--- config.mk ---
export PLATFORM = ihp-sg13g2
export DESIGN_NAME = iobuf_bus_turnaround_ctrl
export DESIGN_NICKNAME = d
export VERILOG_FILES = /design/src/rtl/iobuf_bus_turnaround_ctrl.sv
export SDC_FILE = /design/constraint.sdc
export NUM_CORES = 1
export LEC_CHECK = 0
export BUFFER_PORTS_ARGS = -buffer_cell sg13g2_buf_2
export CORE_ASPECT_RATIO = 1.25
export CORE_UTILIZATION = 46
export DETAILED_ROUTE_END_ITERATION = 10
export GPL_TIMING_DRIVEN = 1
export PLACE_DENSITY = 0.69
export SYNTH_ARGS = -nofsm -noshare
export SYNTH_HDL_FRONTEND = slang
export SYNTH_SLANG_ARGS = --single-unit
export TNS_END_PERCENT = 100
--- constraint.sdc ---
create_clock -name CLK -period 1.6 [get_ports CLK]
set_input_delay 0 -clock CLK [delete_from_list [all_inputs] [get_ports CLK]]
set_output_delay 0 -clock CLK [all_outputs]
set_load 0.05 [all_outputs]
--- src/rtl/iobuf_bus_turnaround_ctrl.sv ---
// Half-duplex pad bus sequencer: round-robin between two requesters,
// with automatic released turnaround cycles whenever the bus direction flips.
module iobuf_bus_turnaround_ctrl #(
    parameter int WIDTH   = 8,
    parameter int TURN    = 2,
    parameter int HOLD    = 1,
    parameter int RD_WAIT = 1
) (
    input  logic             CLK,
    input  logic             RST,
    input  logic             REQ0,
    input  logic             WR0,
    input  logic [WIDTH-1:0] WDATA0,
    output logic             ACK0,
    input  logic             REQ1,
    input  logic             WR1,
    input  logic [WIDTH-1:0] WDATA1,
    output logic             ACK1,
    output logic [WIDTH-1:0] RDATA,
    output logic [WIDTH-1:0] IO_I,
    output logic             IO_T,
    input  logic [WIDTH-1:0] IO_O,
    output logic             BUSY
);

    localparam logic [1:0] S_IDLE  = 2'd0;
    localparam logic [1:0] S_TURN  = 2'd1;
    localparam logic [1:0] S_DRIVE = 2'd2;
    localparam logic [1:0] S_RWAIT = 2'd3;

    localparam int MAX_A = (TURN > HOLD) ? TURN : HOLD;
    localparam int MAXC  = (MAX_A > RD_WAIT) ? MAX_A : RD_WAIT;
    localparam int CW    = (MAXC > 1) ? $clog2(MAXC) : 1;

    // Counters load length-1 and the phase ends when they reach zero.
    localparam logic [CW-1:0] TURN_LD = CW'((TURN > 0) ? TURN - 1 : 0);
    localparam logic [CW-1:0] HOLD_LD = CW'(HOLD - 1);
    localparam logic [CW-1:0] RDW_LD  = CW'(RD_WAIT - 1);

    logic [1:0]       state;
    logic [CW-1:0]    cnt;
    logic             ptr;
    logic             last_dir;
    logic             cur_id;
    logic             cur_wr;
    logic [WIDTH-1:0] cur_wdata;

    logic             elig0;
    logic             elig1;
    logic             gnt;
    logic             gnt_id;
    logic             gnt_wr;
    logic [WIDTH-1:0] gnt_wdata;

    // A requester is masked in its own ACK cycle so a held REQ is not re-granted.
    assign elig0     = REQ0 & ~ACK0;
    assign elig1     = REQ1 & ~ACK1;
    assign gnt       = elig0 | elig1;
    assign gnt_id    = (elig0 & elig1) ? ptr : elig1;
    assign gnt_wr    = gnt_id ? WR1 : WR0;
    assign gnt_wdata = gnt_id ? WDATA1 : WDATA0;

    always_ff @(posedge CLK) begin
        if (RST) begin
            state     <= S_IDLE;
            cnt       <= '0;
            ptr       <= 1'b0;
            last_dir  <= 1'b0;
            cur_id    <= 1'b0;
            cur_wr    <= 1'b0;
            cur_wdata <= '0;
            ACK0      <= 1'b0;
            ACK1      <= 1'b0;
            RDATA     <= '0;
            IO_I      <= '0;
            IO_T      <= 1'b1;
            BUSY      <= 1'b0;
        end else begin
            ACK0 <= 1'b0;
            ACK1 <= 1'b0;
            unique case (state)
                S_IDLE: begin
                    if (gnt) begin
                        ptr       <= ~gnt_id;
                        cur_id    <= gnt_id;
                        cur_wr    <= gnt_wr;
                        cur_wdata <= gnt_wdata;
                        BUSY      <= 1'b1;
                        if (TURN > 0 && gnt_wr != last_dir) begin
                            state <= S_TURN;
                            cnt   <= TURN_LD;
                        end else if (gnt_wr) begin
                            state    <= S_DRIVE;
                            cnt      <= HOLD_LD;
                            IO_T     <= 1'b0;
                            IO_I     <= gnt_wdata;
                            last_dir <= 1'b1;
                        end else begin
                            state    <= S_RWAIT;
                            cnt      <= RDW_LD;
                            last_dir <= 1'b0;
                        end
                    end
                end
                S_TURN: begin
                    if (cnt == '0) begin
                        last_dir <= cur_wr;
                        if (cur_wr) begin
                            state <= S_DRIVE;
                            cnt   <= HOLD_LD;
                            IO_T  <= 1'b0;
                            IO_I  <= cur_wdata;
                        end else begin
                            state <= S_RWAIT;
                            cnt   <= RDW_LD;
                        end
                    end else begin
                        cnt <= cnt - 1'b1;
                    end
                end
                S_DRIVE: begin
                    if (cnt == '0) begin
                        state <= S_IDLE;
                        IO_T  <= 1'b1;
                        BUSY  <= 1'b0;
                        if (cur_id) ACK1 <= 1'b1;
                        else        ACK0 <= 1'b1;
                    end else begin
                        cnt <= cnt - 1'b1;
                    end
                end
                S_RWAIT: begin
                    if (cnt == '0) begin
                        state <= S_IDLE;
                        RDATA <= IO_O;
                        BUSY  <= 1'b0;
                        if (cur_id) ACK1 <= 1'b1;
                        else        ACK0 <= 1'b1;
                    end else begin
                        cnt <= cnt - 1'b1;
                    end
                end
                default: state <= S_IDLE;
            endcase
        end
    end

endmodule
# Word-level counts from Yosys, hierarchy flattened
# Index checks and enable logic that the tools add are counted.
# totals
in_bits,30
romBits,0
register_bits,35
output_inout_bits,20
mem_count,0
ramBits,0
latch_bits,0
# op_classes
mux,37
div,0
add_sub_neg,1
order_cmp,0
n_mul,0
bitwise_logic,9
reduce_logical,14
shift,0
n_eq_ne,11
# op_table
operator,count
$mux 8,6
$mux 1,21
$pmux 8 s2,1
$ne 2x2->1 const B,7
$mux 2,4
$reduce_and 7->1,1
$pmux 1 s2,3
$pmux 2 s3,1
$reduce_and 3->1,2
$reduce_and 6->1,1
$reduce_or 3->1,2
$not 1->1,5
$eq 2x2->1 const B,2
$reduce_and 2->1,2
$reduce_and 4->1,1
$reduce_bool 2->1,2
$and 1x1->1,3
$pmux 1 s3,1
$reduce_bool 3->1,1
$eq 2x1->1 const B,1
$logic_not 2->1,1
$reduce_or 2->1,1
$ne 1x1->1,1
$or 1x1->1,1
$sub 1x1->1 const B,1

# Longest topological paths before layout
# Gate-level depths: netlist (run 1).
# logic_depth
depth_word,9
mapped_depth,7
mapped_depth_nobuf,5

# Worst setup path before layout (run 1)
# No wires, ideal clock.
# synth_timing
path_type,reg-to-reg
startpoint,reg ACK0
endpoint,reg IO_I[3]
path_slack_ns,0.347
setup_ns,0.122
arrival_ns,1.132
synth_period_minus_slack_ns,1.253
path_stages_with_launch,8
path_cell_list,dfrbpq_1 > nand2b_2 > o21ai_1 > buf_4 > a22oi_1 > o21ai_1 > buf_4 > mux2_1
# synth_via
elab_chain_len,9
word_cells_on_any_way,16
# synth_rtl
element,line,text
start: declaration,14,"output logic ACK0,"
start signal: assignment,72,ACK0 <= 1'b0;
start signal: assignment,79,ACK0 <= 1'b0;
start signal: assignment,127,else ACK0 <= 1'b1;
$not 1->1 *,56,assign elig0 = REQ0 & ~ACK0;
$and 1x1->1 *,56,
$and 1x1->1,59,assign gnt_id = (elig0 & elig1) ? ptr : elig1;
$mux 1,59,
$mux 8,61,assign gnt_wdata = gnt_id ? WDATA1 : WDATA0;
$mux 8,92,end else if (gnt_wr) begin
$mux 8,89,if (TURN > 0 && gnt_wr != last_dir) begin
$mux 8,83,if (gnt) begin
$pmux 8 s2,81,unique case (state)
end signal: assignment,96,IO_I <= gnt_wdata;
end signal: assignment,112,IO_I <= cur_wdata;
end: declaration,20,"output logic [WIDTH-1:0] IO_I,"
# Mark *: on every way between the ends. The rest lies on a longest branch, timed or not. The select of a mux whose other input is x is not followed.
# A chain may end at the register's enable or synchronous reset.

# Final worst setup path (run 1)
# layout_timing
startpoint,reg ACK1
endpoint,reg cnt
# layout_via
elab_chain_len,9
word_cells_on_any_way,11
# layout_rtl
element,line,text
start: declaration,18,"output logic ACK1,"
start signal: assignment,73,ACK1 <= 1'b0;
start signal: assignment,80,ACK1 <= 1'b0;
start signal: assignment,126,if (cur_id) ACK1 <= 1'b1;
$not 1->1 *,57,assign elig1 = REQ1 & ~ACK1;
$and 1x1->1 *,57,
$and 1x1->1,59,
$mux 1,59,
$mux 1,60,assign gnt_wr = gnt_id ? WR1 : WR0;
$ne 1x1->1,89,
$mux 1,89,
$mux 1,83,
$pmux 1 s2,81,
end signal: assignment,118,cnt <= cnt - 1'b1;
end signal: assignment,129,cnt <= cnt - 1'b1;
end signal: assignment,140,cnt <= cnt - 1'b1;
end: declaration,41,logic [CW-1:0] cnt;
# Marks and branches as above.

==> reports/results.ini, run 1 <==
[layout]
final_area_um2 = 4494
nets = 357
num_antenna_cells = 0
syn_to_final_growth_pct = 28.48
drive_above_1_share_pct = 19.09

[clocking]
cts_max_level = 3
cts_setup_buffers = 0
cts_buffers = 9
clk_pin_slew_ns = 0.04
cts-root-buf = buf_4
clock_latency_ns = 0.23
cts_sinks = 35
ctsResizeCount = 0
cts_tree = done
clock_path_buffers = 2

[grt]
grt_util_metal4_pct = 0
grt_pass1_wl_um = 11330
grtUsagemetal3_pct = 9.291
grt_util_metal2_pct = 20.13
antenna_found_initial = 0
gr-total-overflow = 0
grt_usage_pct = 7.056
grt_pass1_vias = 1772
grt_max_degree = 9
top_usage_layer = Metal2

[power_and_ir_drop]
powerDensity_nw_per_um2 = 506.9
clkPwrFrac_pct = 18.6
leakage_nw = 194.8
intPower_mw = 1.734
p_switching_mw = 0.5436
swShare_pct = 23.86
ir_drop_uv = 9363
fin_total_pwr_mw = 2.278
pwr-share-seq_pct = 59.6
comb_power_share_pct = 21.8

[sta]
fin_crit_sh_pct = 76.29
drv_fanout = 0
max_freq_ghz = 0.8192
totalNegativeSetupSlack_ns = 0
finalSetupViolCount = 0
grt_setup_unrepaired = false
finClkSkew_ns = 0.005078
finalCriticalPeriod_ns = 1.221
slew_viol_final = 0
holdWs_ns = 0.06962
relSlewSlack_pct = 90.66
worst_slew_pin_slew_ns = 0.2342
finalHoldViolations = 0

[flow_run]
maxCapViolCount = 0

[die]
tap_cells = 0
fp.coreArea_um2 = 7303
start_util_pct = 47.90
row_count = 25
die_h_um = 132.5
die-width_um = 113
boundaryPins = 50
dieArea_um2 = 14970

[setup_path]
worst-endpoint-required_ns = 1.70
slowest_delay_ns = 0.20
crit_path_max_fanout = 8
worst_path_max_delay_cell = mux2_1
startpoint = ACK1
end_kind = register
r2r_start = ACK1
r2r_end = cnt
reg2regPathDepth = 6
crit_path_cell_trace = nand2b_1 > a21oi_2 > buf_2 > mux2_1 > xnor2_1 > o21ai_1
critPathTopFamily = compound AO/OA/AOI/OAI gates
cp.arrival_ns = 1.32
cp_num_cells = 6
crit_end = cnt
cp.buffers_inverters = 1
rrSetupSlack_ns = 0.38
path_class = reg -> reg
startpoint_type = register

[yosys]
yosys.area.top_type_share_pct = 49.02
yosysWarnings = 1
ys.flop_type = dfrbpq_1
syn-instance-count = 219
yosysUniqueCellTypes = 26
syn_area_um2 = 3498
synth.yosys.seq_area_share_pct = 49.02
yosysTopAreaCell = dfrbpq_1
syn-mean-instance-area_um2 = 15.97
synth_area_leaders = dfrbpq_1, mux2_1, nor3_1
synth-seq-cells = 35

[route]
remaining_drc_errors = 0
dr.pass1.iters = 4
drt_iter0_drc = 81
drt-wirelength-per-cell_um = 21.77
drt_wl_total_um = 7184
via_per_inst = 5.379
vias = 1775
postRouteAntennaNets = 0

[placed_design]
dpl_cell_area_um2 = 4189
port_buffers = 49
place.gp.congestion = 0.5019
place_hpwl_um = 5679

[hold_path]
hp-class = in -> reg

[run_status]
status = finished clean

==> cells in the mapped netlist, drive strengths merged (2+ instances only) <==
cell / number
inv: 3
xnor2: 2
nor2b: 12
nor4: 8
o21ai: 8
nand2b: 7
nand2: 24
nor2: 29
and2: 2
nor3: 28
a21oi: 19
buf: 15
or2: 4
mux2: 17
dfrbpq: 35
==> routing by layer <==
metal   wire, um  share of wire, %
Metal4       333               4.6
Metal5         0                 0
Metal2      4219                59
Metal3      2632                37
==> final cells by class <==
cell class / instances / area, um2
timing repair buffer: 78 / 738.5
inverter: 3 / 16.33
tie: 35 / 254.0
multi-input combinational: 165 / 1613
clock buffer: 9 / 130.6
clock inverter: 5 / 27.22
fill: 405 / 2809
sequential: 35 / 1715
==> power by group through the flow <==
stage	Clock [mW]	Combinational (mW)	Sequential [mW]
floorplan	0	0.300	1.42
global placement	0	0.481	1.37
detailed placement	0	0.484	1.37
CTS	0.440	0.498	1.36
global route	0.478	0.549	1.37
finish	0.424	0.496	1.36
==> cell usage in the layout, fill, tap and decap left out <==
cell type      count
nand3b_1           1
nand2b_2           1
inv_1              8
buf_4              9
a221oi_1           1
mux2_1            17
nor2b_1           10
dfrbpq_1          35
nand2b_1           6
dlygate4sd3_1      9
nor2_1            29
nor3_1            28
xnor2_1            2
nor2b_2            2
buf_1             19
a21oi_1           18
buf_2             50
nand2_1           24
o21ai_1            8
nor4_1             8
a21o_1             1
a22oi_1            1
and2_1             2
nand3_1            1
a21oi_2            1
tiehi             35
or2_1              4
==> tightest hold or removal path: cells and delay by family <==
family	cells	cell delay (ns)
multiplexers	1	0.11
AND/OR/NAND/NOR	2	0.10
buffers and inverters	1	0.06
==> per-stage QoR <==
step	utilization (%)	cells	setup WS [ns]
after floorplan	-	253	0.3466
after global placement	57.37	307	0.4342
after detailed placement	57.37	307	0.3952
after CTS	61.54	330	0.3769
after global routing	61.54	330	0.2916
final	61.54	330	0.3793
==> what timing repair did <==
item	CTS	global route
hold buffers	9	0
setup endpoints to repair	0	0
endpoints found under the hold margin	9	0
==> flip-flops by register name, summed over array words and instances, names as in the netlist <==
name	flops
ACK1	1
ptr	1
state	2
RDATA	8
cur_id	1
IO_T	1
cnt	1
cur_wr	1
ACK0	1
last_dir	1
cur_wdata	8
IO_I	8
BUSY	1
==> cells by family after synthesis <==
kind of cell	after synthesis	share of synthesized area, %
compound gates	30	8.246
xor+xnor	2	0.8299
buf+inv	18	4.668
flops	35	49.02
mux	17	8.818
other cells	1	0.2075
simple gates	116	28.22
==> worst min path at each step <==
| stage | endpoint | slack (ns) | startpoint | cells after the start |
|---|---|---|---|---|
| 2_1_floorplan | RDATA[0] | 0.11 | IO_O[0] | 2 |
| 6_report | cur_wdata[2] | 0.07 | WDATA1[2] | 4 |
| 3_5_place_dp | RDATA[3] | 0.18 | IO_O[3] | 3 |
| 3_3_place_gp | RDATA[6] | 0.17 | IO_O[6] | 3 |
| 5_1_grt | cur_wdata[2] | 0.05 | WDATA1[2] | 4 |
| 4_1_cts | cur_wdata[2] | 0.06 | WDATA1[2] | 4 |
(Power assumes the default switching activity.)
==> run 2: changes to the inputs <==
==> constraint.sdc (replaced) <==
create_clock -name CLK -period 1.3 [get_ports CLK]
set_input_delay 0 -clock CLK [delete_from_list [all_inputs] [get_ports CLK]]
set_output_delay 0 -clock CLK [all_outputs]
set_load 0.05 [all_outputs]
==> reports/results.ini, run 2 (synthesis results as in run 1) <==
[run_status]
status = finished clean  ; unchanged

[layout]
top_regs = IO_I (8), RDATA (8), cur_wdata (8)  ; unchanged
num_antenna_cells = 0  ; unchanged
nFillCells = 405  ; unchanged
drive_above_1_share_pct = 20.30  ; was 19.09%
nets = 357  ; unchanged
utilization_pct = 61.52  ; was 61.54%
syn_to_final_growth_pct = 28.42  ; was 28.48%
layout_common_cells = buf_2, dfrbpq_1, tiehi, nor2_1, nor3_1  ; unchanged
mostFrequentLayoutCell = buf_2  ; unchanged

[hold_path]
holdCritStartpoint = RST  ; was WDATA1[2]
hp-class = in -> reg  ; unchanged

[flow_run]
maxCapViolCount = 0  ; unchanged

[clocking]
cts_buffers = 9  ; unchanged
cts_max_level = 3  ; unchanged
clock_latency_ns = 0.22  ; was 0.23 ns
clock_path_buffers = 2  ; unchanged
cts-root-buf = buf_4  ; unchanged
clk_pin_slew_ns = 0.04  ; about the same
cts_sinks = 35  ; unchanged
cts_tree = done  ; unchanged
cts_setup_buffers = 0  ; unchanged

[grt]
grt_pass1_wl_um = 11440  ; was 11330 um
gr-total-overflow = 0  ; unchanged
antenna_found_initial = 0  ; unchanged
grt_max_degree = 9  ; unchanged
grt_usage_pct = 7.028  ; was 7.056%
grt_pass1_vias = 1794  ; was 1772

[sta]
worst_slew_pin_slew_ns = 0.2398  ; was 0.2342 ns
finalCriticalPeriod_ns = 1.152  ; was 1.221 ns
finalHoldViolations = 0  ; unchanged
slew_viol_final = 0  ; unchanged
finClkSkew_ns = 0.006740  ; was 0.005078 ns
holdWs_ns = 0.06095  ; was 0.06962 ns
fin_crit_sh_pct = 88.60  ; was 76.29%
max_freq_ghz = 0.8682  ; was 0.8192 GHz
relSlewSlack_pct = 90.44  ; was 90.66%
drv_fanout = 0  ; unchanged
totalNegativeSetupSlack_ns = 0  ; unchanged
grt_setup_unrepaired = false  ; unchanged
finalSetupViolCount = 0  ; unchanged

[die]
start_util_pct = 47.90  ; unchanged
dieArea_um2 = 14970  ; unchanged
row_count = 25  ; unchanged
tap_cells = 0  ; unchanged
fp.coreArea_um2 = 7303  ; unchanged
die_h_um = 132.5  ; unchanged
boundaryPins = 50  ; unchanged
die-width_um = 113  ; unchanged

[power_and_ir_drop]
fin_total_pwr_mw = 2.813  ; was 2.278 mW
leakage_nw = 196.0  ; was 194.8 nW
ir_drop_uv = 5396  ; was 9363 uV
powerDensity_nw_per_um2 = 626.2  ; was 506.9 nW/um2

[setup_path]
r2r_start = ACK1  ; unchanged
startpoint_type = register  ; unchanged
cp.arrival_ns = 1.25  ; was 1.32 ns
path_class = reg -> reg  ; unchanged
worst-endpoint-required_ns = 1.40  ; was 1.70 ns
end_kind = register  ; unchanged
crit_path_max_fanout = 6  ; was 8
startpoint = ACK1  ; unchanged

[route]
dr.pass1.iters = 4  ; unchanged
remaining_drc_errors = 0  ; unchanged
vias = 1715  ; was 1775
drt-wirelength-per-cell_um = 21.49  ; was 21.77 um
via_per_inst = 5.197  ; was 5.379
postRouteAntennaNets = 0  ; unchanged
drt_wl_total_um = 7093  ; was 7184 um
drt_iter0_drc = 80  ; was 81

[placed_design]
place_hpwl_um = 5578  ; was 5679 um
port_buffers = 49  ; unchanged
place.gp.congestion = 0.5029  ; was 0.5019

run 2: final timing paths:
check	slack, ns	end	depth (start not counted)
setup / recovery	0.15	IO_I[3]	6
hold reg to reg	0.27	ACK0	1
hold / removal	0.06	IO_I[5]	3
setup reg to reg	0.15	IO_I[3]	6
run 2: report_power, final:
group          internal, mW  total (mW)  switching [mW]
clock network         0.265       0.522           0.257
logic                 0.252       0.622           0.371
registers              1.62        1.67          0.0469
total                  2.14        2.81           0.675
run 2: metal layers:
layer	vias up	routed length (um)	global-route usage, %
Metal4	0	242	0
Metal1	960	-	-
Metal3	45	2702	9.904
Metal2	710	4148	19.22
Metal5	-	0	0
run 2: final cells by class:
| class | count | area (um2) | area share [%] |
|---|---|---|---|
| Inverter | 3 | 16.33 | 0.3635 |
| Multi-Input combinational cell | 165 | 1613 | 35.90 |
| Sequential cell | 35 | 1715 | 38.17 |
| Clock buffer | 9 | 130.6 | 2.908 |
| Tie cell | 35 | 254.0 | 5.654 |
| Timing Repair Buffer | 78 | 736.6 | 16.40 |
| Clock inverter | 5 | 27.22 | 0.6058 |
run 2: what timing repair did:
item	CTS	global route
resized for setup	0	1
endpoints found under the setup margin	0	1
hold endpoints to repair	8	0
hold buffers	8	0
run 2: through the flow:
stage / cells / area [um2] / setup slack [ns]
finish: 330 / 4492 / 0.1482
global route: 330 / 4492 / 0.03842
CTS: 330 / 4491 / 0.1054
detailed placement: 308 / 4202 / 0.1266
global placement: 308 / 4202 / 0.1152
floorplan: 253 / 3745 / 0.04658
run 2: worst max-delay path: stages, from the launching register on:
cell,delay [ns]
dfrbpq_1,0.20
nand2b_1,0.13
a21oi_2,0.16
buf_2,0.16
nor3_1,0.06
nor4_1,0.20
mux2_1,0.13
==> run 3: changes to the inputs <==
==> constraint.sdc (replaced) <==
create_clock -name CLK -period 1.4 [get_ports CLK]
set_input_delay 0 -clock CLK [delete_from_list [all_inputs] [get_ports CLK]]
set_output_delay 0 -clock CLK [all_outputs]
set_load 0.05 [all_outputs]
==> reports/results.ini, run 3 (synthesis results as in run 1) <==
[clocking]
cts_max_level = 3  ; unchanged
cts_setup_buffers = 0  ; unchanged
cts_buffers = 9  ; unchanged
clock_latency_ns = 0.23  ; was 0.22 ns
cts_sinks = 35  ; unchanged
clk_pin_slew_ns = 0.04  ; about the same
ctsResizeCount = 0  ; unchanged
cts_hold_buf = 8  ; unchanged
cts-root-buf = buf_4  ; unchanged
cts_tree = done  ; unchanged
clock_path_buffers = 2  ; unchanged

[grt]
grt_util_metal2_pct = 20.00  ; was 19.22%
antenna_found_initial = 0  ; unchanged
grt_util_metal4_pct = 0  ; unchanged
gr-total-overflow = 0  ; unchanged
grtUsagemetal3_pct = 9.316  ; was 9.904%
grt_pass1_vias = 1793  ; was 1794
grt_usage_pct = 7.035  ; was 7.028%
grt_pass1_wl_um = 11280  ; was 11440 um
top_usage_layer = Metal2  ; unchanged
grt_max_degree = 9  ; unchanged

[placed_design]
dp.cells = 310  ; was 308
place.gp.congestion = 0.5045  ; was 0.5029
place_ws_ns = 0.1610  ; was 0.1266 ns
place_hpwl_um = 5615  ; was 5578 um
dpl_cell_area_um2 = 4218  ; was 4202 um2
port_buffers = 49  ; unchanged

[power_and_ir_drop]
powerDensity_nw_per_um2 = 580.6  ; was 626.2 nW/um2
ir_drop_uv = 3490  ; was 5396 uV
clkPwrFrac_pct = 18.8  ; was 18.6%
leakage_nw = 195.0  ; was 196.0 nW
p_switching_mw = 0.6311  ; was 0.6749 mW
intPower_mw = 1.985  ; was 2.138 mW
fin_total_pwr_mw = 2.617  ; was 2.813 mW
comb_power_share_pct = 22.0  ; was 22.1%
swShare_pct = 24.12  ; was 23.99%
pwr-share-seq_pct = 59.1  ; was 59.3%

[hold_path]
hp-class = in -> reg  ; unchanged
hold_depth = 3  ; unchanged

[setup_path]
cpMostUsedCell = o21ai_1
crit_path_max_fanout = 8  ; was 6
slowest_delay_ns = 0.24  ; was 0.20 ns
worst_path_max_delay_cell = buf_1  ; was dfrbpq_1
reg2regPathDepth = 6  ; unchanged
crit_path_cell_trace = nand2b_2 > o21ai_1 > a22oi_1 > o21ai_1 > buf_1 > mux2_1  ; was nand2b_1 > a21oi_2 > buf_2 > nor3_1 > nor4_1 > mux2_1
cp.arrival_ns = 1.36  ; was 1.25 ns
startpoint_type = register  ; unchanged
path_class = reg -> reg  ; unchanged
end_kind = register  ; unchanged
worst-endpoint-required_ns = 1.51  ; was 1.40 ns

[die]
die-width_um = 113  ; unchanged
fp.coreArea_um2 = 7303  ; unchanged
dieArea_um2 = 14970  ; unchanged
die_h_um = 132.5  ; unchanged
row_count = 25  ; unchanged
boundaryPins = 50  ; unchanged
start_util_pct = 47.90  ; unchanged
tap_cells = 0  ; unchanged

[layout]
final_area_um2 = 4507  ; was 4492 um2
nets = 359  ; was 357
utilization_pct = 61.71  ; was 61.52%
instances_no_fill = 332  ; was 330
top_regs = IO_I (8), RDATA (8), cur_wdata (8)  ; unchanged
layout_common_cells = buf_2, dfrbpq_1, tiehi, nor2_1, nor3_1  ; unchanged
nFillCells = 404  ; was 405
drive_above_1_share_pct = 19.28  ; was 20.30%
multi_input_area_um2 = 1613  ; unchanged
syn_to_final_growth_pct = 28.84  ; was 28.42%
register_area_um2 = 1715  ; unchanged
mostFrequentLayoutCell = buf_2  ; unchanged
num_antenna_cells = 0  ; unchanged

[route]
via_per_inst = 5.184  ; was 5.197
postRouteAntennaNets = 0  ; unchanged
remaining_drc_errors = 0  ; unchanged
drt-wirelength-per-cell_um = 21.00  ; was 21.49 um
drt_wl_total_um = 6971  ; was 7093 um
drt_iter0_drc = 80  ; unchanged
vias = 1721  ; was 1715
dr.pass1.iters = 4  ; unchanged

[sta]
slew_viol_final = 0  ; unchanged
fin_crit_sh_pct = 88.68  ; was 88.60%
totalNegativeSetupSlack_ns = 0  ; unchanged
finClkSkew_ns = 0.005401  ; was 0.006740 ns
worst_slew_pin_slew_ns = 0.2729  ; was 0.2398 ns
finalHoldViolations = 0  ; unchanged
drv_fanout = 0  ; unchanged
finalSetupViolCount = 0  ; unchanged
grt_setup_unrepaired = false  ; unchanged
worst_slack_ns = 0.1585  ; was 0.1482 ns
holdWs_ns = 0.05900  ; was 0.06095 ns
max_freq_ghz = 0.8055  ; was 0.8682 GHz
finalCriticalPeriod_ns = 1.242  ; was 1.152 ns
relSlewSlack_pct = 89.12  ; was 90.44%

[flow_run]
maxCapViolCount = 0  ; unchanged

[run_status]
status = finished clean  ; unchanged

==> run 3: path summary, 6_finish.rpt <==
path | from | endpoint | slack, ns
worst max register to register | ACK0 | IO_I[7] | 0.16
worst min-delay path | RST | cur_wdata[6] | 0.06
worst min register to register | cur_id | ACK0 | 0.27
worst max-delay path | ACK0 | IO_I[7] | 0.16
==> run 3: power groups by stage <==
stage / registers [mW] / clock network (mW) / logic [mW]
after floorplan: 1.62 / 0 / 0.343
after global placement: 1.56 / 0 / 0.559
after detailed placement: 1.57 / 0 / 0.563
after CTS: 1.55 / 0.508 / 0.579
after global routing: 1.56 / 0.554 / 0.643
final: 1.55 / 0.493 / 0.577
==> run 3: final cells by class <==
type | instances | area share [%]
sequential | 35 | 38.04
multi-input combinational | 165 | 35.79
timing repair buffer | 80 | 16.67
tie | 35 | 5.636
clock buffer | 9 | 2.899
clock inverter | 5 | 0.6039
inverter | 3 | 0.3623
==> run 3: per-layer routing <==
layer | wire, um | up-vias
Metal1 | - | 962
Metal2 | 4113 | 725
Metal3 | 2642 | 34
Metal4 | 215 | 0
Metal5 | 0 | -
==> run 3: worst max-delay path: cells and delay by family (launching register included) <==
family / cells / cell delay, ns
compound gates: 3 / 0.36
mux: 1 / 0.22
flops: 1 / 0.19
simple gates: 1 / 0.12
buf+inv: 1 / 0.24
